$ cat config.mk
export PLATFORM = asap7
export DESIGN_NAME = station_ctrl_flat
export DESIGN_NICKNAME = d
export VERILOG_FILES = /design/src/rtl/station_ctrl_if.sv /design/src/rtl/station_ctrl.sv /design/src/flat_wrapper.sv
export SDC_FILE = /design/constraint.sdc
export NUM_CORES = 1
export LEC_CHECK = 0
export BUFFER_PORTS_ARGS = -buffer_cell BUFx2_ASAP7_75t_R
export CAP_MARGIN = 20
export CORE_UTILIZATION = 54
export CORNER = TC
export CTS_CLUSTER_SIZE = 8
export DETAILED_ROUTE_END_ITERATION = 16
export GPL_TIMING_DRIVEN = 0
export PLACE_DENSITY = 0.83
export SLEW_MARGIN = 40
export SYNTH_ARGS = -nofsm -noshare
export SYNTH_HDL_FRONTEND = slang
export SYNTH_SLANG_ARGS = --single-unit
$ cat constraint.sdc
# times in ps, capacitances in fF
create_clock -name clk -period 284 [get_ports clk]
set_input_delay 14.2 -clock clk [delete_from_list [all_inputs] [get_ports clk]]
set_output_delay 14.2 -clock clk [all_outputs]
set_load 2 [all_outputs]
$ cat src/rtl/station_ctrl_if.sv
// Command and barcode handshake bundle between the receivers and station_ctrl.
// master = command receiver / barcode reader side, slave = station_ctrl.
interface station_ctrl_if;
  logic       cmd_rdy;
  logic [7:0] cmd;
  logic       clr_cmd_rdy;
  logic       ID_vld;
  logic [7:0] ID;
  logic       clr_ID_vld;

  modport master (
    output cmd_rdy, cmd, ID_vld, ID,
    input  clr_cmd_rdy, clr_ID_vld
  );

  modport slave (
    input  cmd_rdy, cmd, ID_vld, ID,
    output clr_cmd_rdy, clr_ID_vld
  );
endinterface

$ cat src/rtl/station_ctrl.sv
// Go/stop command and destination-station sequencer for the line follower,
// with obstacle gating of motion and a piezo buzzer while blocked.
module station_ctrl #(
  parameter int BUZZ_DIV = 12500
) (
  input  logic           clk,
  input  logic           rst_n,
  station_ctrl_if.slave  bus,
  input  logic           i_OK2Move,
  output logic           o_in_transit,
  output logic           o_go,
  output logic [5:0]     o_dest_ID,
  output logic           o_buzz,
  output logic           o_buzz_n
);

  typedef enum logic {
    IDLE    = 1'b0,
    TRANSIT = 1'b1
  } state_t;

  localparam logic [14:0] LP_BUZZ_LAST = 15'(BUZZ_DIV - 1);

  state_t      r_state;
  state_t      w_nextState;
  logic [5:0]  r_destId;
  logic [5:0]  w_destNext;
  logic        w_clrCmd;
  logic        w_clrId;
  logic        w_inTransit;
  logic        w_buzzActive;
  logic [14:0] r_buzzCnt;
  logic        r_buzz;
  logic        w_unusedIdTop;

  // The barcode reader already qualifies ID[7:6].
  assign w_unusedIdTop = &{1'b0, bus.ID[7:6]};

  always_ff @(posedge clk or negedge rst_n) begin
    if (!rst_n) begin
      r_state  <= IDLE;
      r_destId <= '0;
    end else begin
      r_state  <= w_nextState;
      r_destId <= w_destNext;
    end
  end

  // Commands win over IDs; a held ID is picked up the cycle after the command.
  always_comb begin
    w_nextState = r_state;
    w_destNext  = r_destId;
    w_clrCmd    = 1'b0;
    w_clrId     = 1'b0;
    if (rst_n) begin
      if (bus.cmd_rdy) begin
        w_clrCmd = 1'b1;
        case (bus.cmd[7:6])
          2'b01: begin
            w_nextState = TRANSIT;
            w_destNext  = bus.cmd[5:0];
          end
          2'b00:   w_nextState = IDLE;
          default: ;
        endcase
      end else if (bus.ID_vld) begin
        w_clrId = 1'b1;
        if ((r_state == TRANSIT) && (bus.ID[5:0] == r_destId)) begin
          w_nextState = IDLE;
        end
      end
    end
  end

  assign bus.clr_cmd_rdy = w_clrCmd;
  assign bus.clr_ID_vld  = w_clrId;

  assign w_inTransit  = (r_state == TRANSIT);
  assign o_in_transit = w_inTransit;
  assign o_go         = w_inTransit & i_OK2Move;
  assign o_dest_ID    = r_destId;

  assign w_buzzActive = w_inTransit & ~i_OK2Move;

  // Counter and tone phase sit at zero whenever the buzzer is idle, so each
  // activation starts with buzz_n high and the first buzz edge BUZZ_DIV later.
  always_ff @(posedge clk or negedge rst_n) begin
    if (!rst_n) begin
      r_buzzCnt <= '0;
      r_buzz    <= 1'b0;
    end else if (!w_buzzActive) begin
      r_buzzCnt <= '0;
      r_buzz    <= 1'b0;
    end else if (r_buzzCnt == LP_BUZZ_LAST) begin
      r_buzzCnt <= '0;
      r_buzz    <= ~r_buzz;
    end else begin
      r_buzzCnt <= r_buzzCnt + 15'd1;
    end
  end

  // Both legs low while idle so no DC sits across the piezo.
  assign o_buzz   = w_buzzActive & r_buzz;
  assign o_buzz_n = w_buzzActive & ~r_buzz;

endmodule

$ cat src/flat_wrapper.sv
// flat-port wrapper written by rule: the top's interface ports become plain ports
module station_ctrl_flat 
#(
  parameter int BUZZ_DIV = 12500
)
  (clk, rst_n, i_OK2Move, o_in_transit, o_go, o_dest_ID, o_buzz, o_buzz_n, bus_cmd_rdy, bus_cmd, bus_ID_vld, bus_ID, bus_clr_cmd_rdy, bus_clr_ID_vld);
  station_ctrl_if bus_i ();
  input  logic clk;
  input  logic rst_n;
  input  logic i_OK2Move;
  output logic o_in_transit;
  output logic o_go;
  output logic [5:0] o_dest_ID;
  output logic o_buzz;
  output logic o_buzz_n;
  input wire logic [$bits(bus_i.cmd_rdy)-1:0] bus_cmd_rdy;
  input wire logic [$bits(bus_i.cmd)-1:0] bus_cmd;
  input wire logic [$bits(bus_i.ID_vld)-1:0] bus_ID_vld;
  input wire logic [$bits(bus_i.ID)-1:0] bus_ID;
  output wire logic [$bits(bus_i.clr_cmd_rdy)-1:0] bus_clr_cmd_rdy;
  output wire logic [$bits(bus_i.clr_ID_vld)-1:0] bus_clr_ID_vld;
  assign bus_i.cmd_rdy = bus_cmd_rdy;
  assign bus_i.cmd = bus_cmd;
  assign bus_i.ID_vld = bus_ID_vld;
  assign bus_i.ID = bus_ID;
  assign bus_clr_cmd_rdy = bus_i.clr_cmd_rdy;
  assign bus_clr_ID_vld = bus_i.clr_ID_vld;
  station_ctrl #(.BUZZ_DIV(BUZZ_DIV)) u_core (.clk(clk), .rst_n(rst_n), .bus(bus_i), .i_OK2Move(i_OK2Move), .o_in_transit(o_in_transit), .o_go(o_go), .o_dest_ID(o_dest_ID), .o_buzz(o_buzz), .o_buzz_n(o_buzz_n));
endmodule
==> metrics, run 1 <==
run status=finished clean; fraction of layout cells with a size suffix above 1=roughly two fifths; Remaining Overflow, GRT=0; VDD IR max=approximately 4.2 mV; critical path class=reg -> reg; CP Launch Point=u_core.r_buzzCnt[1]$_DFF_PN0_; P per Cell Area=approximately 7000 nW/um^2; sequential share of power=43.5%; number of routed nets with antenna violations=0; RSZ-0062 raised after global routing=no; largest net degree at the start of global routing=24; Synth cell types=25; mean number of vias per cell=between 5 and 6; post-route clock period utilization=a little over nine tenths; Leakage=~17 nW; Final Util=74.1%; CP arrival=approximately 320 ps; Slew Limit Fails=0; fmax=between 3000 and 4000 MHz; Max Cap Viol=0; final hold violation count=0; wl on M2=roughly 110 um; CORE AREA=between 30 and 40 sq um; clock latency on the worst-skew pair=between 40 and 50 ps; hpwl dp=between 200 and 300 um; M4 Routed Length=around 37 um; R2R Path Start=u_core.r_buzzCnt[1]$_DFF_PN0_; Setup-failing EPs final=0; CTS Sinks=23; die area=approximately 60 sq um; port bufs=30; DR iter-0 viols=40; CTS H-tree lvls=1; crit path time final=roughly 270 ps; R2R Setup Slk=9 ps; Sum Neg Setup Slack=0 ps; Starting Density=around 57%; hold crit path type=in -> reg; first-pass GRT wire length=between 500 and 600 um; Worst setup EP type=flip-flop; synthesized flop and latch total=23; Mapped Cells=roughly 130; worst flop-to-flop path endpoint=u_core.r_buzzCnt[14]$_DFF_PN0_; Max clock buf depth=2; commonest cells after routing, fill and taps aside=BUFx2, DFFASRHQNx1, TIEHIx1; P&R area growth vs syn=31.2%; vias in the first global route=1354; clock transition at the registers of the reported paths=about 37 ps; CTS root buf=BUFx2; Netlist Area Pre-Place=between 15 and 20 sq um; Tightest Pin Transition=102 ps; register area share after synthesis=47.1%; Antenna Cells=0; drt first pass iters=2; wire length on M3=175 um; Setup crit end=u_core.r_buzzCnt[14]$_DFF_PN0_; I/O Pins=33; Psw=roughly 57 uW; hold slack=around 4.4 ps; CP max FO=9; yosys warns=1; final WL=between 300 and 400 um; fill count=~160; WL/cell=approximately 1.4 um; Comb pwr share=a little under a third; Die Ht=roughly 7.9 um; cell depth of the worst flop-to-flop path=5; CP startpoint kind=flip-flop; routed via count=1395; cts repair resizes=0; Internal=approximately 110 uW; CTS buffer count=3; syn avg cell area=between 0.1 and 0.15 sq um; commonest non-fill, non-tap cell in the layout=BUFx2; switch share=~34%; Tot GR Track Use=7.46%; CTS tree=done; gpl congestion=0.548; Slew headroom=68.1%; # nets final=220; critical path required time=330 ps; Die Wd=between 7 and 8 um; clock skew=4.39 ps; Clock Power Share=24.8%; row count=21; DR DRC count=0
[what timing repair did]
action / CTS / global route
setup endpoints to repair: 1 / 2
endpoints found under the hold margin: 29 / 0
hold buffers: 8 / 0
setup buffers: 2 / 4
[metrics by stage]
stage	std cells	worst slack, ps	power [mW]	instance area [sq um]
3_3_place_gp	222	3.89	0.124	22.9
6_report	240	9.01	0.168	24.3
3_5_place_dp	222	1.45	0.125	22.9
4_1_cts	236	0.599	0.168	23.9
5_1_grt	240	0.611	0.175	24.3
2_1_floorplan	150	13.0	0.107	19.5
[worst max-delay path, stage by stage, from the launching register on]
cell and delay (ps):
DFFASRHQNx1 76, OR5x1 54, BUFx6f 24, OR4x2 55
OR3x1 36, AO21x2 27
[metal layers]
| metal | global-route usage, % | part of all wire [%] | up-vias |
|---|---|---|---|
| M2 | 14.6 | 32 | 749 |
| M4 | 3.19 | 11 | 18 |
| M3 | 15.5 | 51 | 81 |
| M5 | 3.53 | 5.5 | 0 |
| M6 | 0 | 0 | 0 |
| M1 | - | - | 547 |
| M7 | 0 | 0 | - |
[Yosys cell counts, drive strengths merged]
library cell  instances  area share, %
OR2                   5            2.4
NOR3                  1           0.87
NOR2                  4            1.9
OAI21                 5            3.1
BUF                   4            2.4
XNOR2                 6            5.2
AO21                  6            2.9
INV                  14            3.3
OA21                  4            2.2
DFFASRHQN            23             47
AOI21                 1           0.63
OR5                   3            1.9
AND3                 12            5.7
OA211                 1           0.63
XOR2                  1           0.87
OR3                   8            3.8
NAND2                11            5.2
TIEHI                 1           0.24
OR4                   7            4.0
AND5                  1           0.63
AND2                  9            4.3
NAND3                 1           0.87
[power groups by stage]
stage	logic (mW)	clock network [mW]	registers (mW)
finish	0.0535	0.0417	0.0731
global placement	0.0479	0	0.0760
floorplan	0.0321	0	0.0753
global route	0.0561	0.0453	0.0735
CTS	0.0526	0.0425	0.0733
detailed placement	0.0487	0	0.0761
[sequential cells by signal, indices dropped and copies added, names as in the netlist]
name,count
u_core.o_in_transit,1
u_core.r_buzzCnt,15
u_core.r_buzz,1
u_core.o_dest_ID,6
[logic make-up (layout without fill, tap and decap cells)]
group                  Yosys count  count (layout)  share of synthesized area [%]
AND/OR/NAND/NOR                 62              62                           31.4
flip-flops                      23              23                           47.1
buffers and inverters           18              66                           5.67
AO/OA/AOI/OAI                   17              17                           9.53
XOR/XNOR                         7               7                           6.06
other                            1              23                          0.236
[area by class of cell]
cell class / instances / area [sq um] / area share, %
buffer: 4 / 0.437 / 1.80
inverter: 14 / 0.612 / 2.52
tap: 42 / 1.22 / 5.04
timing repair buffer: 44 / 3.30 / 13.6
multi-input combinational: 86 / 8.70 / 35.8
sequential: 23 / 8.72 / 35.9
clock buffer: 4 / 0.292 / 1.20
tie: 23 / 1.01 / 4.14
[worst min-delay path by stage]
stage | startpoint | endpoint | depth (start not counted)
2_1_floorplan | rst_n | u_core.o_dest_ID[0]$_DFFE_PN0P_ | 0
3_3_place_gp | rst_n | u_core.r_buzzCnt[11]$_DFF_PN0_ | 1
3_5_place_dp | rst_n | u_core.r_buzz$_DFFE_PN0P_ | 1
4_1_cts | bus_cmd[7] | u_core.o_in_transit$_DFFE_PN0P_ | 3
5_1_grt | bus_cmd[7] | u_core.o_in_transit$_DFFE_PN0P_ | 3
6_report | bus_cmd[7] | u_core.o_in_transit$_DFFE_PN0P_ | 3
Note: power is estimated with default switching activity, not from simulation.
==> run 2, diff against run 1 <==
Settings changed: CORE_UTILIZATION 54 to 35, GPL_TIMING_DRIVEN 0 to 1, PLACE_DENSITY 0.83 to 0.59.
==> run 2 against run 1 <==
Total power about the same; maximum frequency up 2.5%; largest cell class unchanged; sequential power barely moved; largest power group unchanged.
==> metrics, run 2 (synthesized netlist as in run 1, its figures left out) <==
Sum Neg Setup Slack=0 ps (unchanged); Internal=110 uW (-0.90%); post-route clock period utilization=94.4% (-2.4 points); Overall Power=168 uW (about the same); CORE AREA=50.8 sq um (+55%); largest net degree at the start of global routing=25 (+4.2%); fill count=271 (+73%); crit path time final=268 ps (-6.82 ps); Max Cap Viol=0 (unchanged); port bufs=30 (unchanged); I/O Pins=33 (unchanged); Psw=57.7 uW (+1.7%); Die Ht=9.27 um (+18%); Multi-input gate area=8.70 sq um (unchanged); Antenna Cells=0 (unchanged); Remaining Overflow, GRT=0 (unchanged); WL/cell=1.44 um (+1.0%); wl on M2=139 um (+26%); Tightest Pin Transition=98.5 ps (-3.74 ps); hpwl dp=279 um (+6.1%); Most flops, register=u_core.r_buzzCnt; Clock Power Share=25.6% (+0.8 points); max reg flops=15 (unchanged); Starting Density=36.5% (-20 points); critical path required time=330 ps (about the same); die area=86.0 sq um (+39%); final WL=358 um (+4.4%); run status=finished clean; Slew headroom=69.2% (+1.2 points); fmax=3730 MHz (+2.5%); CTS buffer count=3 (unchanged); vias in the first global route=1360 (+0.44%); P&R area growth vs syn=31.3%; hold crit path type=in -> reg; row count=26 (+24%); CP startpoint kind=flip-flop; hold slack=3.22 ps (-1.14 ps); drt first pass iters=2 (unchanged); Slew Limit Fails=0 (unchanged); CTS Sinks=23 (unchanged); clock latency on the worst-skew pair=48 ps (about the same); commonest non-fill, non-tap cell in the layout=BUFx2; M4 Routed Length=27 um (-27%); CTS root buf=BUFx2; clock transition at the registers of the reported paths=39 ps (+2 ps); CTS tree=done; Setup-failing EPs final=0 (unchanged); CTS H-tree lvls=1 (unchanged); mean number of vias per cell=5.59 (-3.8%); number of routed nets with antenna violations=0 (unchanged); CP arrival=314 ps (-7 ps); gpl congestion=0.501 (-8.5%); dpl ws=21.7 ps (+20.3 ps); RSZ-0062 raised after global routing=no; final hold violation count=0 (unchanged); Die Wd=9.27 um (+18%); Post-CTS Setup Bufs=0 (-2); sequential share of power=43.4% (about the same); Max clock buf depth=2 (unchanged); critical path class=reg -> reg; Tot GR Track Use=5.29% (-2.2 points); CP max FO=6 (-3); switch share=34.3% (+0.59 points); DR DRC count=0 (unchanged); cts repair resizes=0 (unchanged); fraction of layout cells with a size suffix above 1=40.3% (-0.60 points); Final WS setup=15.8 ps (+6.82 ps); # nets final=218 (-0.91%); VDD IR max=1.86 mV (-56%); Worst setup EP type=flip-flop; Final Util=47.9% (-26 points); clock skew=4.22 ps (-0.175 ps); P per Cell Area=6920 nW/um^2 (-0.13%); Comb pwr share=31.0% (-0.8 points); Leakage=16.8 nW (-3.9%); register area=8.72 sq um (unchanged); first-pass GRT wire length=595 um (+2.8%); wire length on M3=176 um (+0.57%); DR iter-0 viols=28 (-30%); commonest cells after routing, fill and taps aside=BUFx2, DFFASRHQNx1, TIEHIx1; routed via count=1387 (-0.57%)
## run 2: worst max-delay path: stages (launching register included)
cell,delay (ps)
DFFASRHQNx1,68
BUFx3,28
OR4x2,46
OR4x1,47
OA21x2,36
OA211x2,41
## run 2: metrics by stage
step / area (sq um) / std cells
detailed placement: 23.4 / 236
global route: 24.3 / 248
CTS: 24.2 / 247
finish: 24.3 / 248
floorplan: 19.5 / 150
global placement: 23.4 / 236
## run 2: worst paths after layout
path                                          startpoint                               to  slack (ps)  cells past startpoint
setup / recovery           u_core.r_buzzCnt[0]$_DFF_PN0_   u_core.r_buzzCnt[12]$_DFF_PN0_          16                      5
hold / removal                                bus_cmd[7]  u_core.o_in_transit$_DFFE_PN0P_           3                      3
setup reg to reg           u_core.r_buzzCnt[0]$_DFF_PN0_   u_core.r_buzzCnt[12]$_DFF_PN0_          16                      5
hold reg to reg            u_core.r_buzzCnt[4]$_DFF_PN0_    u_core.r_buzzCnt[4]$_DFF_PN0_          72                      2
max in group asynchronous                          rst_n  u_core.o_dest_ID[1]$_DFFE_PN0P_         242                      4
min in group asynchronous                          rst_n        u_core.r_buzz$_DFFE_PN0P_          14                      4
## run 2: power groups by stage
stage / logic (mW) / registers (mW) / clock network, mW
floorplan: 0.0321 / 0.0753 / 0
global placement: 0.0500 / 0.0752 / 0
detailed placement: 0.0505 / 0.0753 / 0
CTS: 0.0522 / 0.0731 / 0.0437
global route: 0.0547 / 0.0734 / 0.0464
finish: 0.0521 / 0.0731 / 0.0431
## run 2: timing repair
item / 4_1_cts / 5_1_grt
hold buffers: 7 / 1
endpoints found under the hold margin: 29 / 1
setup endpoints to repair: 0 / 0
## run 2: final cells by class
type	instances	share of cell area, %
flip-flops and latches	23	35.9
multi-input cells	86	35.8
repair buffers	46	14.3
well taps	52	6.24
tie cells	23	4.14
inverters	14	2.52
clock buffers	4	1.20
## run 2: per-layer routing
metal	vias up	GRT usage [%]	share of wire, %
M7	-	0	0
M1	543	-	-
M2	763	11.0	39
M3	67	10.5	49
M4	14	2.22	7.5
M6	0	0	0
M5	0	2.07	3.9
==> run 3, diff against run 2 <==
Settings changed: CELL_PAD_IN_SITES_DETAIL_PLACEMENT set to 0, CELL_PAD_IN_SITES_GLOBAL_PLACEMENT set to 1, GPL_TIMING_DRIVEN 1 to unset, PLACE_DENSITY 0.59 to 0.7.
==> run 3 against run 2 <==
Wire length decreased by 2.2%; critical path depth unchanged; combinational power about the same; highest routed layer unchanged.
==> metrics, run 3 (synthesized netlist as in run 1, its figures left out) <==
VDD IR max=1.63 mV (-12%); DR iter-0 viols=24 (-14%); CTS tree=done; hpwl dp=272 um (-2.5%); RSZ-0062 raised after global routing=no; CP Launch Point=u_core.r_buzzCnt[0]$_DFF_PN0_; gpl congestion=0.508 (+1.4%); crit path time final=265 ps (-3.08 ps); commonest non-fill, non-tap cell in the layout=BUFx2; post-route clock period utilization=93.3% (-1.1 points); hold crit path type=in -> reg; hold_sp=bus_cmd[7]; vias in the first global route=1428 (+5.0%); CTS Sinks=23 (unchanged); CTS buffer count=3 (unchanged); critical path class=reg -> reg; critical path required time=331 ps (about the same); DR DRC count=0 (unchanged); Most flops, register=u_core.r_buzzCnt; CP max FO=6 (unchanged); P&R area growth vs syn=31.3% (unchanged); I/O Pins=33 (unchanged); hold slack=2.65 ps (-0.560 ps); M4 Routed Length=33 um (+22%); Slew Limit Fails=0 (unchanged); P per Cell Area=6910 nW/um^2 (-0.14%); # nets final=218 (unchanged); CP arrival=312 ps (-2 ps); row count=26 (unchanged); fill count=275 (+1.5%); run status=finished clean; hold depth=3 (unchanged); fraction of layout cells with a size suffix above 1=40.3% (unchanged); final hold violation count=0 (unchanged); CP startpoint kind=flip-flop; R2R Setup Slk=19 ps (+3 ps); Post-CTS Setup Bufs=0 (unchanged); clock skew=4.51 ps (+0.292 ps); cts hold-fix bufs=8 (+1); Sum Neg Setup Slack=0 ps (unchanged); drt first pass iters=4 (+2); port bufs=30 (unchanged); die area=86.0 sq um (unchanged); largest net degree at the start of global routing=25 (unchanged); Worst setup EP type=flip-flop; CORE AREA=50.8 sq um (unchanged); wl on M2=132 um (-5.0%); Tightest Pin Transition=95.8 ps (-2.72 ps); WL/cell=1.41 um (-2.2%); mean number of vias per cell=5.40 (-3.4%); Die Wd=9.27 um (unchanged); Tot GR Track Use=5.39% (+0.095 points); Die Ht=9.27 um (unchanged); Final Util=47.9% (unchanged); fmax=3770 MHz (+1.2%); Setup-failing EPs final=0 (unchanged); number of routed nets with antenna violations=0 (unchanged); cts repair resizes=0 (unchanged); clock latency on the worst-skew pair=49 ps (about the same); clock transition at the registers of the reported paths=39 ps (about the same); max reg flops=15 (unchanged); routed via count=1340 (-3.4%); cell depth of the worst flop-to-flop path=5 (unchanged); Antenna Cells=0 (unchanged); wire length on M3=166 um (-5.7%); Hold EP=u_core.o_in_transit$_DFFE_PN0P_; DR top layer=M5; Remaining Overflow, GRT=0 (unchanged); R2R Path Start=u_core.r_buzzCnt[0]$_DFF_PN0_; first-pass GRT wire length=602 um (+1.2%); Starting Density=36.5% (unchanged); Slew headroom=70.1% (+0.85 points); Max clock buf depth=2 (unchanged); Leakage=16.8 nW (unchanged); CTS H-tree lvls=1 (unchanged); commonest cells after routing, fill and taps aside=BUFx2, DFFASRHQNx1, TIEHIx1; CTS root buf=BUFx2; worst flop-to-flop path endpoint=u_core.r_buzzCnt[12]$_DFF_PN0_; Max Cap Viol=0 (unchanged); final WL=350 um (-2.2%)
[run 3: cell counts in the layout (fill, tap and decap cells not counted)]
No cell type changed its count.
[run 3: area by class of cell]
cell class                      count  area [sq um]  area share (%)
Timing Repair Buffer               46          3.47            14.3
Sequential cell                    23          8.72            35.9
Clock buffer                        4         0.292            1.20
Tie cell                           23          1.01            4.14
Multi-Input combinational cell     86          8.70            35.8
Inverter                           14         0.612            2.52
Tap cell                           52          1.52            6.24
[run 3: power breakdown]
part	internal, mW	switching (mW)
logic	0.0278	0.0243
clock network	0.0144	0.0286
registers	0.0683	0.00463
[run 3: how the worst max path moves through the flow]
stage | end | slack (ps) | depth (start not counted)
6_report | u_core.r_buzzCnt[12]$_DFF_PN0_ | 19 | 5
5_1_grt | u_core.r_buzzCnt[14]$_DFF_PN0_ | 12 | 4
4_1_cts | u_core.r_buzzCnt[12]$_DFF_PN0_ | 18 | 5
3_5_place_dp | u_core.r_buzzCnt[14]$_DFF_PN0_ | 22 | 4
3_3_place_gp | u_core.r_buzzCnt[12]$_DFF_PN0_ | 24 | 5
2_1_floorplan | u_core.r_buzzCnt[14]$_DFF_PN0_ | 13 | 5
[run 3: metal layers]
| layer | up-vias | global-route usage (%) |
|---|---|---|
| M1 | 543 | - |
| M2 | 716 | 10.9 |
| M3 | 64 | 10.4 |
| M4 | 17 | 2.60 |
| M5 | 0 | 2.61 |
| M6 | 0 | 0 |
| M7 | - | 0 |
[run 3: metrics by stage]
stage	power [mW]	area, sq um	std cells	setup WS [ps]
2_1_floorplan	0.107	19.5	150	13.0
3_3_place_gp	0.125	23.4	236	24.0
3_5_place_dp	0.126	23.4	236	22.2
4_1_cts	0.169	24.3	248	18.1
5_1_grt	0.175	24.3	248	12.1
6_report	0.168	24.3	248	18.9
[run 3: worst max-delay path, stage by stage, from the launching register on]
cell         delay (ps)
DFFASRHQNx1          67
BUFx3                27
OR4x2                45
OR4x1                47
OA21x2               35
OA211x2              41
